`src/rtl/cpu_sequencer.sv`:
```
// Fetch/decode/execute/writeback sequencer for an 8-bit instruction stream.
// Define CPU_SEQ_TRAP_EN to trap reserved opcodes (110/111) into HALT; otherwise they run as NOPs.
module cpu_sequencer #(
    parameter int PC_W  = 8,
    parameter int CNT_W = 16
) (
    input  logic             clk,
    input  logic             rst,
    input  logic             start,
    input  logic             stop,
    output logic             imem_req,
    output logic [PC_W-1:0]  imem_addr,
    input  logic             imem_ack,
    input  logic [7:0]       imem_data,
    output logic [2:0]       alu_op,
    output logic [2:0]       rd_sel,
    output logic [2:0]       rs_sel,
    output logic             reg_we,
    output logic             busy,
    output logic             halted,
    output logic             illegal,
    output logic [PC_W-1:0]  pc,
    output logic [CNT_W-1:0] retired
);

    typedef enum logic [2:0] {
        IDLE   = 3'd0,
        FETCH  = 3'd1,
        DECODE = 3'd2,
        EXEC   = 3'd3,
        WB     = 3'd4,
        HALT   = 3'd5
    } state_t;

    state_t           state_q, state_d;
    logic [PC_W-1:0]  pc_q, pc_d;
    logic [CNT_W-1:0] retired_q, retired_d;
    logic [7:0]       ir_q, ir_d;
    logic             reserved;

    assign reserved = (ir_q[7:6] == 2'b11);

`ifdef CPU_SEQ_TRAP_EN
    logic illegal_q, illegal_d;
    assign illegal = illegal_q;
`else
    assign illegal = 1'b0;
`endif

    always_ff @(posedge clk) begin
        if (rst) begin
            state_q   <= IDLE;
            pc_q      <= '0;
            retired_q <= '0;
            ir_q      <= '0;
`ifdef CPU_SEQ_TRAP_EN
            illegal_q <= 1'b0;
`endif
        end else begin
            state_q   <= state_d;
            pc_q      <= pc_d;
            retired_q <= retired_d;
            ir_q      <= ir_d;
`ifdef CPU_SEQ_TRAP_EN
            illegal_q <= illegal_d;
`endif
        end
    end

    always_comb begin
        state_d   = state_q;
        pc_d      = pc_q;
        retired_d = retired_q;
        ir_d      = ir_q;
`ifdef CPU_SEQ_TRAP_EN
        illegal_d = illegal_q;
`endif
        case (state_q)
            IDLE: begin
                if (start) state_d = FETCH;
            end
            FETCH: begin
                if (imem_ack) begin
                    ir_d    = imem_data;
                    state_d = DECODE;
                end
            end
            DECODE: begin
`ifdef CPU_SEQ_TRAP_EN
                if (reserved) begin
                    state_d   = HALT;
                    illegal_d = 1'b1;
                end else begin
                    state_d = EXEC;
                end
`else
                state_d = EXEC;
`endif
            end
            EXEC: state_d = WB;
            WB: begin
                pc_d      = pc_q + 1'b1;
                retired_d = retired_q + 1'b1;
                state_d   = stop ? IDLE : FETCH;
            end
            HALT:    state_d = HALT;
            default: state_d = IDLE;
        endcase
    end

    // Decode fields come straight from ir, which only changes on leaving FETCH,
    // so they hold their value everywhere else without extra registers.
    assign alu_op    = ir_q[7:5];
    assign rd_sel    = {1'b0, ir_q[4:3]};
    assign rs_sel    = ir_q[2:0];
    assign imem_req  = (state_q == FETCH);
    assign imem_addr = pc_q;
    // A reset landing in WB discards the write along with the pc/retired update.
    assign reg_we    = (state_q == WB) && !reserved && !rst;
    assign busy      = (state_q != IDLE) && (state_q != HALT);
    assign halted    = (state_q == HALT);
    assign pc        = pc_q;
    assign retired   = retired_q;

endmodule

```
`config.mk`:
```
export PLATFORM = asap7
export DESIGN_NAME = cpu_sequencer
export DESIGN_NICKNAME = d
export VERILOG_FILES = /design/src/rtl/cpu_sequencer.sv
export SDC_FILE = /design/constraint.sdc
export NUM_CORES = 1
export LEC_CHECK = 0
export BUFFER_PORTS_ARGS = -buffer_cell BUFx4_ASAP7_75t_R
export CAP_MARGIN = 20
export CORE_MARGIN = 1.5
export CORE_UTILIZATION = 40
export CORNER = BC
export DETAILED_ROUTE_END_ITERATION = 8
export PLACE_DENSITY_LB_ADDON = 0.05
export SYNTH_ARGS = -nofsm -noshare
export SYNTH_HDL_FRONTEND = slang
export SYNTH_SLANG_ARGS = --single-unit
export TNS_END_PERCENT = 50
```
`constraint.sdc`:
```
# times in ps, capacitances in fF
create_clock -name clk -period 340 [get_ports clk]
set_clock_uncertainty 20 [all_clocks]
set_input_delay 68 -clock clk [delete_from_list [all_inputs] [get_ports clk]]
set_output_delay 68 -clock clk [all_outputs]
set_load 1 [all_outputs]
```
==> summary.txt <==
status - completed
gr ovfl total - 0
average cell area after synthesis - 0.120 µm²
first-pass GRT wire length - 852 µm
number of diodes - 0
commonest cells after routing, fill and taps aside - BUFx4 (56), INVx1 (40), DFFHQNx1 (35)
post-synth top area share - 39.2%
hold buffer count at CTS - 0
DP Worst Slack - 108 ps
I/O pins - 59
clk buf depth - 2
DR vias - 1952
register area - 10.2 µm²
crit path capture type - primary output
area of the die - 122 µm²
1st-pass router iterations - 2
Final nets - 276
max_slew headroom - 70.6%
Core Region - 63.0 µm²
clk root buf - BUFx2
fmax - 3640 MHz
clock sinks - 35
filler cell count - 360
initial DRC count - 51
Synth area leaders - DFFHQNx1 (39%), INVx1 (6.7%), AND3x1 (5.4%)
MaxCap Viol Count - 0
HPWL after detailed placement - 405 µm
Initial Util - 41.3%
kind of critical path - flip-flop to primary output
# DRC - 0
CTS buffer count - 5
H-tree Lvls - 2
share of layout cells above drive strength 1 - 38.3%
vias in the first global route - 1843
Rows - 29
vias per cell - 6.06
Final Hold Vio Count - 0
Period minus WS final - 275 ps
fin worst setup slack - 65.2 ps
Crit path required time - 252 ps
largest net degree at the start of global routing - 33
post-CTS setup buffers - 0
Final Wtd Congestion - 0.530
area occupied by multi-input gates - 12.5 µm²
Routed Antenna Nets - 0
most common cell after layout, fill and taps aside - BUFx4
Layout area overhead - 25.6%
Max Transition Viols Final - 0
top_reg_cell synth - DFFHQNx1
Unique masters post-synth - 30
worst-path maximum fanout - 14
startpoint types - flip-flop
die width - 11.1 µm
Gate Count Post-Synth - 217
PortBufs - 56
VDD IR-drop max - 1.92 mV
leading area contributor after synthesis - DFFHQNx1
Clock Latency Late Sink - 37 ps
Gates resized, CTS repair - 0
clk slew on worst S/H paths - 25 ps
Seq/Total Area, Yosys - 39.2%
Synth Register Bits - 35
drt wl/cell - 1.63 µm
CTS tree - done
RSZ-0062 raised after global routing - false
Async SR Flop Fraction - 0%
HP Class - flip-flop to flip-flop
fin crit share - 80.8%
total negative slack - 0 ps
# setup viols final - 0
final WL - 524 µm
GRT Util Overall - 5.30%
die height - 11.1 µm
Worst-Margin Slew - 94.2 ps
Leak Pwr - 21.1 nW
crit path DAT - 187 ps
P per Cell Area - 9000 mW/mm²
synth warn - 1
area of the mapped netlist - 26.0 µm²
## worst max-delay path: stages (launching register included)
cell and delay (ps):
DFFHQNx1 68, INVx1 35, AND4x1 27, BUFx4 18
## Yosys cell counts (2+ instances only)
cell type / n
AND2x2: 6
AND3x1: 16
AND4x1: 5
AND5x1: 2
AO21x1: 13
AOI21x1: 2
BUFx2: 14
BUFx3: 3
DFFHQNx1: 35
INVx1: 40
NAND2x1: 13
NOR2x1: 6
OA211x2: 9
OAI21x1: 5
OR2x2: 8
OR3x1: 11
OR4x1: 8
OR5x1: 4
XNOR2x2: 6
## registers in the layout, indices dropped and copies added (netlist names)
register,count
ir_q,8
imem_addr,8
retired,16
state_q,3
## power breakdown
group          internal [mW]  leakage (nW)  switching [mW]  total (mW)
registers              0.160          5.75         0.00542       0.165
logic                 0.0217          14.9          0.0165      0.0383
clock network         0.0377         0.435          0.0529      0.0905
total                  0.219          21.1          0.0748       0.294
## layout make-up
type                    instances  share of cell area, %
multi-input cells             122                   38.2
flip-flops and latches         35                   31.2
repair buffers                 57                   17.8
inverters                      40                   5.35
well taps                      58                   5.18
clock buffers                   8                   2.05
tie cells                       2                  0.268
## per-layer routing
metal  vias up  wire, µm  global-route usage, %
M7           -         0                      0
M6           0         0                      0
M5           0        26                   2.19
M4          32        51                   2.94
M3         114       226                   9.02
M2        1006       219                   12.0
M1         800         -                      -
## cells by family (layout without fill, tap and decap cells)
group	after synthesis	after routing	share of synthesized area, %
flops	35	35	39.2
xor+xnor	6	6	3.70
simple gates	83	83	30.0
compound gates	33	33	14.2
buf+inv	59	105	12.7
other cells	1	2	0.168
## metrics by stage
stage,power [mW],util [%],instances,instance area (µm²),hold slack (ps)
5_1_grt,0.302,51.9,322,32.7,24.9
2_1_floorplan,0.197,-,218,26.1,19.6
3_3_place_gp,0.210,50.8,314,32.0,22.6
6_report,0.294,51.9,322,32.7,22.7
3_5_place_dp,0.211,50.8,314,32.0,22.5
4_1_cts,0.296,51.9,322,32.7,23.1
## final timing paths
path	cells past startpoint	endpoint	slack [ps]	startpoint
setup / recovery	3	reg_we	65	state_q[2]
hold / removal	1	retired[10]	23	retired[10]
setup reg to reg	4	ir_q[2]	121	state_q[2]
hold reg to reg	1	retired[10]	23	retired[10]
Note: power is estimated with default switching activity, not from simulation.
